[src/rtl/adder_8_err_monitor_if.sv]
// adder_8_err_monitor_if: sample input and report output bundle for adder_8_err_monitor
// Max-error report signals exist only when ADDER8_MON_MAXERR_EN is defined.
interface adder_8_err_monitor_if #(parameter int CNT_W = 16);
    logic in_valid;
    logic in_ready;
    logic [6:0] pi;
    logic [3:0] po_apx;
    logic [3:0] po_ref;
    logic rep_valid;
    logic rep_ready;
    logic [CNT_W-1:0] rep_err_cnt;
    logic [CNT_W+3:0] rep_abs_sum;
    logic [CNT_W+2:0] rep_ham_sum;
`ifdef ADDER8_MON_MAXERR_EN
    logic [3:0] rep_max_err;
    logic [6:0] rep_max_pi;
    modport master(output in_valid, pi, po_apx, po_ref, rep_ready,
                   input in_ready, rep_valid, rep_err_cnt, rep_abs_sum, rep_ham_sum, rep_max_err, rep_max_pi);
    modport slave(input in_valid, pi, po_apx, po_ref, rep_ready,
                  output in_ready, rep_valid, rep_err_cnt, rep_abs_sum, rep_ham_sum, rep_max_err, rep_max_pi);
`else
    modport master(output in_valid, pi, po_apx, po_ref, rep_ready,
                   input in_ready, rep_valid, rep_err_cnt, rep_abs_sum, rep_ham_sum);
    modport slave(input in_valid, pi, po_apx, po_ref, rep_ready,
                  output in_ready, rep_valid, rep_err_cnt, rep_abs_sum, rep_ham_sum);
`endif
endinterface

[src/rtl/adder_8_err_monitor.sv]
// adder_8_err_monitor: windowed error statistics of approximate vs exact adder_8 results
// Define ADDER8_MON_MAXERR_EN to also report the window's max error and its operand vector.
module adder_8_err_monitor #(
    parameter int WINDOW = 128,
    parameter int CNT_W = 16
) (
    input logic clk,
    input logic rst,
    input logic en,
    input logic clr,
    adder_8_err_monitor_if.slave m
);
    localparam int AW = CNT_W + 4;
    localparam int HW = CNT_W + 3;
    typedef enum logic [1:0] {IDLE, ACCUM, REPORT} state_t;
    state_t state, state_nxt;
    logic [CNT_W-1:0] sample_cnt, err_cnt, err_nxt;
    logic [AW-1:0] abs_sum, abs_nxt;
    logic [HW-1:0] ham_sum, ham_nxt;
    logic [3:0] x, diff;
    logic acc, last;
    assign m.in_ready = state == ACCUM && !clr;
    assign m.rep_valid = state == REPORT;
    always_comb begin
        x = m.po_apx ^ m.po_ref;
        diff = m.po_apx >= m.po_ref ? m.po_apx - m.po_ref : m.po_ref - m.po_apx;
        acc = m.in_valid && state == ACCUM && !clr;
        last = sample_cnt == CNT_W'(WINDOW - 1);
        err_nxt = err_cnt + CNT_W'(x != 4'd0);
        abs_nxt = abs_sum + AW'(diff);
        ham_nxt = ham_sum + HW'(x[0]) + HW'(x[1]) + HW'(x[2]) + HW'(x[3]);
    end
    // clr outranks both a sample and a report handshake
    always_comb begin
        state_nxt = state;
        if (clr || state == IDLE) state_nxt = en ? ACCUM : IDLE;
        else if (state == ACCUM) state_nxt = (acc && last) ? REPORT : (en ? ACCUM : IDLE);
        else if (m.rep_ready) state_nxt = en ? ACCUM : IDLE;
    end
    always_ff @(posedge clk or posedge rst) begin
        if (rst) state <= IDLE;
        else state <= state_nxt;
    end
    always_ff @(posedge clk or posedge rst) begin
        if (rst) begin
            sample_cnt <= '0;
            err_cnt <= '0;
            abs_sum <= '0;
            ham_sum <= '0;
            m.rep_err_cnt <= '0;
            m.rep_abs_sum <= '0;
            m.rep_ham_sum <= '0;
        end else begin
            if (clr || (acc && last)) begin
                sample_cnt <= '0;
                err_cnt <= '0;
                abs_sum <= '0;
                ham_sum <= '0;
            end else if (acc) begin
                sample_cnt <= sample_cnt + CNT_W'(1);
                err_cnt <= err_nxt;
                abs_sum <= abs_nxt;
                ham_sum <= ham_nxt;
            end
            if (acc && last) begin
                m.rep_err_cnt <= err_nxt;
                m.rep_abs_sum <= abs_nxt;
                m.rep_ham_sum <= ham_nxt;
            end
        end
    end
`ifdef ADDER8_MON_MAXERR_EN
    logic [3:0] max_err;
    logic [6:0] max_pi;
    logic take;
    // first sample of a window always seeds the max; later ties keep the earlier pi
    assign take = sample_cnt == '0 || diff > max_err;
    always_ff @(posedge clk or posedge rst) begin
        if (rst) begin
            max_err <= '0;
            max_pi <= '0;
            m.rep_max_err <= '0;
            m.rep_max_pi <= '0;
        end else begin
            if (clr || (acc && last)) begin
                max_err <= '0;
                max_pi <= '0;
            end else if (acc && take) begin
                max_err <= diff;
                max_pi <= m.pi;
            end
            if (acc && last) begin
                m.rep_max_err <= take ? diff : max_err;
                m.rep_max_pi <= take ? m.pi : max_pi;
            end
        end
    end
`else
    logic unused_pi;
    assign unused_pi = ^m.pi;
`endif
endmodule

[src/flat_wrapper.sv]
// flat-port wrapper written by rule: the top's interface ports become plain ports
module adder_8_err_monitor_flat 
#(
    parameter int WINDOW = 128,
    parameter int CNT_W = 16
)
  (clk, rst, en, clr, m_in_valid, m_pi, m_po_apx, m_po_ref, m_rep_ready, m_in_ready, m_rep_valid, m_rep_err_cnt, m_rep_abs_sum, m_rep_ham_sum);
  adder_8_err_monitor_if #(.CNT_W(CNT_W)) m_i ();
  input logic clk;
  input logic rst;
  input logic en;
  input logic clr;
  input wire logic [$bits(m_i.in_valid)-1:0] m_in_valid;
  input wire logic [$bits(m_i.pi)-1:0] m_pi;
  input wire logic [$bits(m_i.po_apx)-1:0] m_po_apx;
  input wire logic [$bits(m_i.po_ref)-1:0] m_po_ref;
  input wire logic [$bits(m_i.rep_ready)-1:0] m_rep_ready;
  output wire logic [$bits(m_i.in_ready)-1:0] m_in_ready;
  output wire logic [$bits(m_i.rep_valid)-1:0] m_rep_valid;
  output wire logic [$bits(m_i.rep_err_cnt)-1:0] m_rep_err_cnt;
  output wire logic [$bits(m_i.rep_abs_sum)-1:0] m_rep_abs_sum;
  output wire logic [$bits(m_i.rep_ham_sum)-1:0] m_rep_ham_sum;
  assign m_i.in_valid = m_in_valid;
  assign m_i.pi = m_pi;
  assign m_i.po_apx = m_po_apx;
  assign m_i.po_ref = m_po_ref;
  assign m_i.rep_ready = m_rep_ready;
  assign m_in_ready = m_i.in_ready;
  assign m_rep_valid = m_i.rep_valid;
  assign m_rep_err_cnt = m_i.rep_err_cnt;
  assign m_rep_abs_sum = m_i.rep_abs_sum;
  assign m_rep_ham_sum = m_i.rep_ham_sum;
  adder_8_err_monitor #(.WINDOW(WINDOW), .CNT_W(CNT_W)) u_core (.clk(clk), .rst(rst), .en(en), .clr(clr), .m(m_i));
endmodule
[config.mk]
export PLATFORM = asap7
export DESIGN_NAME = adder_8_err_monitor_flat
export DESIGN_NICKNAME = d
export VERILOG_FILES = /design/src/rtl/adder_8_err_monitor_if.sv /design/src/rtl/adder_8_err_monitor.sv /design/src/flat_wrapper.sv
export SDC_FILE = /design/constraint.sdc
export NUM_CORES = 1
export LEC_CHECK = 0
export ABC_AREA = 1
export BUFFER_PORTS_ARGS = -buffer_cell BUFx2_ASAP7_75t_R
export CORE_AREA = 1 1 22.3 11.9
export CORNER = BC
export CTS_BUF_LIST = BUFx8_ASAP7_75t_R
export DETAILED_ROUTE_END_ITERATION = 8
export DIE_AREA = 0 0 23.3 12.9
export HOLD_SLACK_MARGIN = 10.0
export PLACE_DENSITY = 0.66
export SYNTH_ARGS = -nofsm -noshare
export SYNTH_HDL_FRONTEND = slang
export SYNTH_SLANG_ARGS = --single-unit
[constraint.sdc]
# times in ps, capacitances in fF
create_clock -name clk -period 1250 [get_ports clk]
set_clock_uncertainty 10 [all_clocks]
set_input_delay 375 -clock clk [delete_from_list [all_inputs] [get_ports clk]]
set_output_delay 375 -clock clk [all_outputs]
set_load 3 [all_outputs]
======== Word level (Yosys, flattened, before mapping) ========
Index checks and enable logic that the tools add are counted.
storage, ports and cells
  bits in registers ....................... 128
  input port bits ......................... 21
  output and inout bits ................... 57
  logic and storage cells ................. 47
operators by class
  add/sub/neg operators ................... 9
  $lt $le $gt $ge ......................... 1
  equality and inequality tests ........... 3
  muxes and demuxes ....................... 14
  bitwise logic cells ..................... 1
  reductions and logical operators ........ 11
operators by type and width
  operator                                                                count
  19-bit by 1-bit adder with 19-bit output                                4
  16-bit two-way mux                                                      4
  20-bit two-way mux                                                      2
  19-bit two-way mux                                                      2
  20-bit by 4-bit adder with 20-bit output                                1
  16-bit by 1-bit adder with 16-bit output                                1
  16-bit by 1-bit adder with 16-bit output, second input constant         1
  16-bit by 7-bit equality test with 1-bit output, second input constant  1
  2-bit two-way mux                                                       4
  4-bit subtractor                                                        2
  4-bit greater-or-equal comparator                                       1
  1-bit logical AND                                                       4
  4-bit two-way mux                                                       1
  4-bit nonzero test                                                      1
  4-bit bitwise XOR                                                       1
  3-bit nonzero test                                                      1
  2-bit by 1-bit equality test with 1-bit output, second input constant   1
  2-bit equality test, second input constant                              1
  2-bit zero test                                                         1
  1-bit logical OR                                                        2
  2-bit nonzero test                                                      1
  1-bit zero test                                                         1
  1-bit two-way mux                                                       1

======== Depth between registers and ports, before layout ========
Gate-level depths: netlist (run 1).
  depth after elaboration ................. 7
  depth in mapped cells ................... 19
  mapped depth without buffers ............ 19

======== Least setup slack after synthesis (run 1) ========
Ideal clock, no wire load.
  path type ............................... input -> output
  start ................................... in clr
  end ..................................... out m_in_ready
  arrival time ............................ 405.6 ps
  data required time ...................... 865.0 ps
  path slack .............................. 459.4 ps
  stages on the path ...................... 2
  buffers on the path ..................... 0
  path through ............................ INVx1 > AND3x1
on the way
  cells in the longest elaborated chain, start to end .. 2
RTL lines
  item               line                       RTL
  start, declared    flat_wrapper.sv:12         input logic clr;
  1-bit zero test    adder_8_err_monitor.sv:22  assign m.in_ready = state == ACCUM && !clr;
  1-bit logical AND  adder_8_err_monitor.sv:22
  end, declared      flat_wrapper.sv:18         output wire logic [$bits(m_i.in_ready)-1:0] m_in_ready;
Every way passes these cells.

======== Final worst setup path (run 1) ========
Same ends and word-level chain as after synthesis.

==> results of run 1 <==
cell usage after synthesis (6+ instances only):
library cell / number
AO21x1: 54
INVx1: 144
OAI21x1: 23
AO32x1: 24
AOI21x1: 20
NOR2x1: 77
OAI22x1: 18
AND2x2: 9
BUFx2: 21
XOR2x2: 42
NAND3x1: 6
NAND2x1: 35
AND3x1: 48
DFFASRHQNx1: 128
FAx1: 7
per-layer routing:
metal | vias to the layer above | wire length [um] | share of wire [%] | track usage [%]
M7 | - | 0 | 0 | 0
M6 | 0 | 0 | 0 | 0
M5 | 0 | 54 | 2.8 | 2.538
M4 | 73 | 178 | 9.4 | 2.568
M3 | 374 | 798 | 42 | 13.18
M2 | 3839 | 869 | 46 | 21.96
M1 | 2548 | - | - | -
logic make-up after synthesis:
logic type,Yosys count,share of synthesized area (%)
other,1,0.04245
XOR/XNOR,50,7.825
adder cells (fa/ha/maj),7,1.387
AND/OR/NAND/NOR,204,18.73
flip-flops,128,47.09
AO/OA/AOI/OAI,154,16.53
buffers and inverters,175,8.391
worst max-delay path: stages:
cell	delay (ps)
BUFx2	17
INVx1	10
AND3x1	21
BUFx2	18
state kept, by name (all words and copies together) (netlist names):
name                  flops
u_core.err_cnt           16
u_core.m.rep_abs_sum     20
u_core.abs_sum           20
u_core.m.rep_err_cnt     16
u_core.m.rep_ham_sum     19
u_core.ham_sum           19
u_core.state              2
u_core.sample_cnt        16
where the power goes:
group	internal [mW]	switching, mW	total [mW]
Clock	0.0710	0.0582	0.129
Combinational	0.0131	0.0266	0.0398
Sequential	0.0960	0.00223	0.0982
cell type report:
cell class	count	area, um^2
well taps	80	2.333
multi-input cells	415	45.82
clock inverters	11	0.6269
clock buffers	19	3.324
fillers	1252	110.9
inverters	150	6.736
repair buffers	73	5.365
flip-flops and latches	128	48.52
tie cells	128	5.599
stage by stage:
stage	total power [mW]	std cells	setup slack (ps)
5_1_grt	0.2768	1004	420.3
6_report	0.2673	1004	423.2
3_3_place_gp	0.1398	974	424.4
4_1_cts	0.2691	1004	423.1
2_1_floorplan	0.1356	846	459.4
3_5_place_dp	0.1399	974	423.4
path summary, 6_finish.rpt:
path                                            end  slack (ps)  cells past startpoint
setup / recovery                         m_in_ready         423                      4
hold / removal             u_core.m.rep_ham_sum[18]          29                      1
setup reg to reg              u_core.sample_cnt[15]         802                     11
hold reg to reg            u_core.m.rep_ham_sum[18]          29                      1
max in group asynchronous   u_core.m.rep_abs_sum[3]         748                      3
min in group asynchronous  u_core.m.rep_ham_sum[17]         350                      2
==> results.cfg, run 1 <==
[outcome]
status = completed

[cells_and_area]
num_antenna_cells = 0
area_delta_synth_final_pct = 14.84
final_common_cell = INVx1
fin_nets = 941
final_cell_mix = 147 x INVx1, 128 x DFFASRHQNx1, 128 x TIEHIx1
drive_above_1_share_pct = 20.02
final_util_pct = 51.63
finish.instance_area_um2 = 118.3

[die]
io_pins = 78
coreArea_um2 = 229.2
die_area_um2 = 300.6
die-height_um = 12.90
die_x_um = 23.30
initial_core_util_pct = 44.96
rows = 40

[critical_path]
cp_max_fo = 5
crit_path_start_kind = primary input
critPathKind = in -> out
required_ps = 865
critPathLaunch = clr
reg2reg_from = u_core.state[0]
worst_setup_path_end_kind = output port
cp.arrival_ps = 442

[clock_network]
cts_resized = 0
cts_max_level = 4
numCtsBuffers = 17
postCtsSetupBuffers = 0
cts_sinks = 128
cts_max_path_buffers = 2
cts_tree = built
cts_root_buf = BUFx8
clk_transition_reported_paths_ps = 11
ctsHoldBuffers = 0
insertion_delay_ps = 48

[sta]
final_hold_viol_count = 0
timing.setup.tns_ps = 0
period_needed_ps = 826.8
finalCritPeriodShare_pct = 66.15
maxSlewHeadroom_pct = 29.65
fmax_mhz = 1209
setup_violations = 0
worst_pin_slew_ps = 225.1
drv_slew = 0
worst_hold_slack_ps = 29.13
rsz0062_at_grt = no

[synthesis]
synth_cell_type_count = 40
synthFlopType = DFFASRHQNx1
syn_inst = 719
synth-seq-cells = 128
yosysTopAreaCellShare_pct = 47.09
synth.area.top_cells = DFFASRHQNx1 47%, NOR2x1 6.5%, XOR2x2 6.5%
synth_area_per_cell_um2 = 0.1433
async_flop_share_pct = 100.0
synth.cell_area_um2 = 103.0
yosysSeqAreaShare_pct = 47.09
yosys.area.top_type = DFFASRHQNx1
ys_warn_count = 1

[place]
dp_hpwl_um = 1326
gp_congestion = 0.5666
port-buffer-count = 70
place_area_um2 = 114.4

[job]
max_cap_violations = 0

[drt]
drc = 0
dr.first_iter.drc_count = 182
drt-total-wl_um = 1901
dr.pass1.iters = 3
ant_nets = 0
wire_per_inst_um = 1.893
via_per_inst = 6.807
num_vias = 6834

[min_path]
worstHoldStart = u_core.m.rep_ham_sum[18]
min-delay-path-class = reg -> reg

[global_route]
grt_max_degree = 66
groute.usage.overall_pct = 8.064
grt_pass1_wl_um = 3052
grt_pass1_vias = 6017
overflow = 0

[power_and_ir_drop]
powerDensity_nw_per_um2 = 2259
p_leak_nw = 58.52
peakVddDrop_mv = 0.9347
No activity file was read; power rests on OpenSTA's default activity.
==> run 2: changes to the inputs <==
Settings changed: ABC_AREA 1 to 0, CORE_AREA 1 1 22.3 11.9 to 1 1 22.9 12.2, DIE_AREA 0 0 23.3 12.9 to 0 0 23.9 13.2.
Clock period 1250 ps to 850 ps, I/O delays scaled along.
==> run 2 against run 1 <==
Compared with the run above:
- worst hold slack worse by 0.60 ps
- critical endpoint is now u_core.m.rep_ham_sum[18]
- global-route usage rose by 0.42 points
- largest cell class is now multi-input combinational cells
- combinational power grew 140%
==> results.cfg, run 2 <==
[clock_network]
insertion_delay_ps = 49
postCtsSetupBuffers = 0
cts_sinks = 128
cts_max_level = 4
cts_root_buf = BUFx8
cts_resized = 0
ctsHoldBuffers = 0
cts_tree = built
cts_max_path_buffers = 2
numCtsBuffers = 17
clk_transition_reported_paths_ps = 12

[drt]
dr.pass1.iters = 4
wl_m4_um = 218
drc = 0
dr.first_iter.drc_count = 175
wl_m2_um = 960
ant_nets = 0
wl_m3_um = 933
via_per_inst = 7.434
num_vias = 7746
wire_per_inst_um = 2.063
drt-total-wl_um = 2150

[power_and_ir_drop]
p_switching_mw = 0.1651
power_frac_clock_pct = 42.4
switching_share_pct = 34.39
p_seq_share_pct = 38.1
p_int_mw = 0.3150
p_leak_nw = 63.13
comb_power_share_pct = 19.5
p_total_mw = 0.4801
peakVddDrop_mv = 1.979
powerDensity_nw_per_um2 = 3904

[synthesis]
yosysSeqAreaShare_pct = 44.71
synth.area.top_cells = DFFASRHQNx1 45%, AO21x1 6.6%, OA21x2 4.9%
synth_area_per_cell_um2 = 0.1408
ys_warn_count = 1
ys_top_cells_by_count = 128 x DFFASRHQNx1, 94 x INVx1, 82 x AO21x1
yosys.area.top_type = DFFASRHQNx1
async_flop_share_pct = 100.0
yosysMostFrequentCell = DFFASRHQNx1
yosysTopAreaCellShare_pct = 44.71
synth-seq-cells = 128
synthFlopType = DFFASRHQNx1
syn_inst = 771
synth_cell_type_count = 39
synth.cell_area_um2 = 108.5

[min_path]
whs_path_depth = 1
min-delay-path-class = reg -> reg

[die]
io_pins = 78
initial_core_util_pct = 44.82
die-height_um = 13.20
die_area_um2 = 315.5
die_x_um = 23.90
coreArea_um2 = 242.1
rows = 41

[global_route]
groute.usage.overall_pct = 8.484
overflow = 0
grt_pass1_vias = 6687
grt_max_degree = 83
grt_pass1_wl_um = 3446

[outcome]
status = completed

[sta]
maxSlewHeadroom_pct = 32.52
worst_pin_slew_ps = 215.9
finalCritPeriodShare_pct = 84.80
drv_slew = 0
final_hold_viol_count = 0
period_needed_ps = 720.8
setup_violations = 0
timing.setup.tns_ps = 0
fmax_mhz = 1387
rsz0062_at_grt = no

[critical_path]
cp.arrival_ps = 742
cp_cell_sequence = BUFx2 > XNOR2x2 > INVx1 > FAx1 > FAx1 > FAx1 > BUFx3 > OR4x2 > OR3x2 > OR3x2 > OR3x2 > OR3x2 > OR4x1 > OR3x1 > XOR2x2 > AO21x2
cp_slowest_cell = FAx1
critPathTopFamily = simple AND/OR/NAND/NOR gates
r2r_slack_ps = 415
path_common_cell = OR3x2
worst_setup_path_end_kind = flip-flop
critical_path.max_stage_delay_ps = 50
required_ps = 871
critPathKind = in -> reg
cp_max_fo = 7
worst-path-stages = 16
r2r_cells = 12
crit_path_start_kind = primary input
path_buf_inv = 3

[place]
dp_hpwl_um = 1436
gp_congestion = 0.5422
place_area_um2 = 118.7
port-buffer-count = 70

[cells_and_area]
area_delta_synth_final_pct = 13.33
finish.instance_area_um2 = 123.0
seqCellArea_um2 = 48.52
num_antenna_cells = 0
multiInputGateArea_um2 = 52.47
nFillCells = 1264
fin_nets = 975
drive_above_1_share_pct = 25.31
final_cell_mix = 128 x DFFASRHQNx1, 128 x TIEHIx1, 95 x INVx1
largestRegisters = u_core.abs_sum x20, u_core.m.rep_abs_sum x20

[job]
max_cap_violations = 0
## run 2: cell types whose count changed after synthesis, sizes merged, moves of 20 or more
| cell | delta |
|---|---|
| INV | -56 |
| OA21 | +49 |
| AO32 | -20 |
| OR2 | +21 |
| AO21 | +26 |
| BUF | +20 |
| XOR2 | -37 |
| OR3 | +39 |
| OAI21 | +21 |
| NOR2 | -47 |
## run 2: layout make-up
type	count	share of cell area, %
clock inverters	12	0.6639
well taps	82	1.944
clock buffers	20	2.845
repair buffers	75	4.505
inverters	94	3.367
multi-input cells	503	42.67
flip-flops and latches	128	39.45
tie cells	128	4.552
## run 2: worst paths after layout
kind,start,end
max reg2reg,u_core.ham_sum[0],u_core.m.rep_ham_sum[18]
min reg2reg,u_core.m.rep_ham_sum[13],u_core.m.rep_ham_sum[13]
max,m_po_ref[0],u_core.m.rep_ham_sum[18]
min in group asynchronous,rst,u_core.m.rep_ham_sum[7]
max in group asynchronous,rst,u_core.sample_cnt[5]
min,u_core.m.rep_ham_sum[13],u_core.m.rep_ham_sum[13]
## run 2: power by group through the flow
stage,Sequential (mW),Clock [mW],Combinational [mW]
2_1_floorplan,0.179,0,0.0936
3_3_place_gp,0.186,0,0.0928
3_5_place_dp,0.186,0,0.0936
4_1_cts,0.183,0.206,0.0936
5_1_grt,0.184,0.214,0.0987
6_report,0.183,0.203,0.0938
## run 2: metal layers
metal,share of wire (%),vias up,global-route usage [%]
M1,-,2842,-
M3,43,436,14.17
M4,10,62,2.852
M6,0,0,0
M2,45,4406,23.42
M5,1.7,0,1.864
M7,0,-,0
## run 2: through the flow
| step | setup slack [ps] | util [%] | std cells | hold slack, ps |
|---|---|---|---|---|
| final | 129.2 | 50.80 | 1042 | 28.53 |
| after global routing | 120.4 | 50.80 | 1042 | 29.59 |
| after CTS | 134.0 | 50.80 | 1042 | 28.80 |
| after detailed placement | 85.72 | 49.02 | 1010 | 28.56 |
| after global placement | 89.14 | 49.02 | 1010 | 28.06 |
| after floorplan | 131.6 | - | 898 | 26.88 |
## run 2: cell families (layout without fill, tap and decap cells)
logic type | after synthesis | count (layout) | synth area share [%]
and+or+nand+nor | 243 | 243 | 20.21
AOI/OAI and AO/OA | 233 | 233 | 23.83
buffers and inverters | 139 | 201 | 6.946
DFF | 128 | 128 | 44.71
xor gates and xnor gates | 19 | 19 | 2.821
adders and majority gates | 8 | 8 | 1.438
other | 1 | 128 | 0.04031
==> run 3: changes to the inputs <==
Settings changed: ABC_AREA 0 to 1, CORE_AREA 1 1 22.9 12.2 to 1 1 22.3 11.9, DIE_AREA 0 0 23.9 13.2 to 0 0 23.3 12.9.
Clock period 850 ps to 717 ps, I/O delays scaled along.
==> run 3 against run 2 <==
Compared with the run above:
- largest power group unchanged
- count of clock-buffer cells in the layout unchanged
- power down 1.9%
- combinational power down 25%
- via count down 12%
- flip-flop and latch count unchanged
- first-iteration DRC count up 17%
- critical path depth up 2
- global-route usage down 0.36 points
- clock power up 13%
- worst hold slack better by 0.084 ps
- final cell count down 3.6%
- critical endpoint is now u_core.m.rep_ham_sum[17]
- non-clock buffer count unchanged
==> results.cfg, run 3 (synthesis gave the netlist of run 1 again) <==
[sta]
worst_hold_slack_ps = 28.61
rsz0062_at_grt = no
setup_violations = 0
worst_pin_slew_ps = 219.0
finalCritPeriodShare_pct = 84.03
drv_slew = 0
maxSlewHeadroom_pct = 31.57
period_needed_ps = 602.5
timing.setup.tns_ps = 0
fmax_mhz = 1660
final_hold_viol_count = 0

[drt]
drt-total-wl_um = 1924
dr.pass1.iters = 4
wire_per_inst_um = 1.914
dr.first_iter.drc_count = 204
num_vias = 6821
via_per_inst = 6.787
ant_nets = 0
drc = 0

[critical_path]
path_buf_inv = 3
cp_slowest_cell = FAx1
critPathKind = in -> reg
cp.arrival_ps = 625
cp_cell_sequence = BUFx2 > XNOR2x2 > INVx1 > FAx1 > FAx1 > FAx1 > NOR2x1 > NAND2x1 > NOR2x1 > AND3x1 > AND3x1 > NAND2x1 > INVx2 > NAND2x2 > OR3x1 > XNOR2x2 > NOR2x1 > AO21x1
critical_path.max_stage_delay_ps = 53
cp_max_fo = 5
required_ps = 739
worst_setup_path_end_kind = flip-flop
crit_path_start_kind = primary input
critPathTopFamily = simple AND/OR/NAND/NOR gates

[clock_network]
ctsHoldBuffers = 0
cts_tree = built
numCtsBuffers = 17
insertion_delay_ps = 48
cts_max_level = 4
cts_sinks = 128
cts_max_path_buffers = 2
postCtsSetupBuffers = 0
clk_transition_reported_paths_ps = 11
cts_root_buf = BUFx8
cts_resized = 0

[power_and_ir_drop]
p_leak_nw = 59.01
p_int_mw = 0.3200
comb_power_share_pct = 14.9
power_frac_clock_pct = 48.7
powerDensity_nw_per_um2 = 3966
switching_share_pct = 32.08
peakVddDrop_mv = 1.745
p_seq_share_pct = 36.3
p_total_mw = 0.4712
p_switching_mw = 0.1512

[die]
coreArea_um2 = 229.2
io_pins = 78
die_area_um2 = 300.6
rows = 40
initial_core_util_pct = 44.96
die-height_um = 12.90
die_x_um = 23.30

[outcome]
status = completed

[cells_and_area]
drive_above_1_share_pct = 20.43
final_cell_mix = 144 x INVx1, 128 x DFFASRHQNx1, 128 x TIEHIx1
area_delta_synth_final_pct = 15.31
stdcell_count = 1005
final_common_cell = INVx1
num_antenna_cells = 0
largestRegisters = u_core.abs_sum x20, u_core.m.rep_abs_sum x20
fin_nets = 943
final_util_pct = 51.84

[place]
place_inst = 976
port-buffer-count = 70
dp_hpwl_um = 1360
gp_congestion = 0.5481

[job]
max_cap_violations = 0

[global_route]
grt_max_degree = 52
overflow = 0
groute.usage.overall_pct = 8.125
grt_pass1_vias = 5993
grt_pass1_wl_um = 3079

[min_path]
min-delay-path-class = reg -> reg
[run 3: cell types whose count changed in the layout (fill, tap and decap cells not counted), sizes merged, moves of 26 or more]
cell,before,now
XOR2,7,44
OR3,43,4
INV,106,159
NOR2,34,81
OA21,52,3
AO21,83,57
[run 3: per-stage QoR]
stage	worst slack, ps	instance area, um^2
detailed placement	66.28	114.8
finish	114.5	118.8
global placement	67.51	114.5
floorplan	122.4	108.6
CTS	114.1	118.8
global route	97.32	118.8
[run 3: power groups by stage]
stage / Combinational [mW] / Sequential (mW) / Clock (mW)
4_1_cts: 0.0705 / 0.171 / 0.233
5_1_grt: 0.0746 / 0.171 / 0.243
3_3_place_gp: 0.0692 / 0.175 / 0
3_5_place_dp: 0.0704 / 0.175 / 0
2_1_floorplan: 0.0610 / 0.175 / 0
6_report: 0.0704 / 0.171 / 0.230
[run 3: area by class of cell]
cell class,count,area [um^2]
Clock buffer,20,3.499
Clock inverter,9,0.5249
Fill cell,1202,110.4
Inverter,150,6.736
Multi-Input combinational cell,415,45.82
Sequential cell,128,48.52
Tap cell,80,2.333
Tie cell,128,5.599
Timing Repair Buffer,75,5.774
[run 3: per-layer routing]
layer  global-route usage, %  wire length (um)
M4                     3.022               187
M5                     2.052                47
M6                         0                 0
M3                     12.98               797
M2                     22.54               892
M7                         0                 0
[run 3: path summary, 6_finish.rpt]
kind                                               start                        to  slack (ps)  cells past startpoint
worst max-delay path                         m_po_ref[1]  u_core.m.rep_ham_sum[17]         115                     18
worst min-delay path            u_core.m.rep_ham_sum[18]  u_core.m.rep_ham_sum[18]          29                      1
worst max register to register           u_core.state[0]  u_core.m.rep_abs_sum[11]         363                      8
worst min register to register  u_core.m.rep_ham_sum[18]  u_core.m.rep_ham_sum[18]          29                      1
max in group asynchronous                            rst        u_core.err_cnt[12]         431                      3
min in group asynchronous                            rst  u_core.m.rep_ham_sum[17]         171                      2
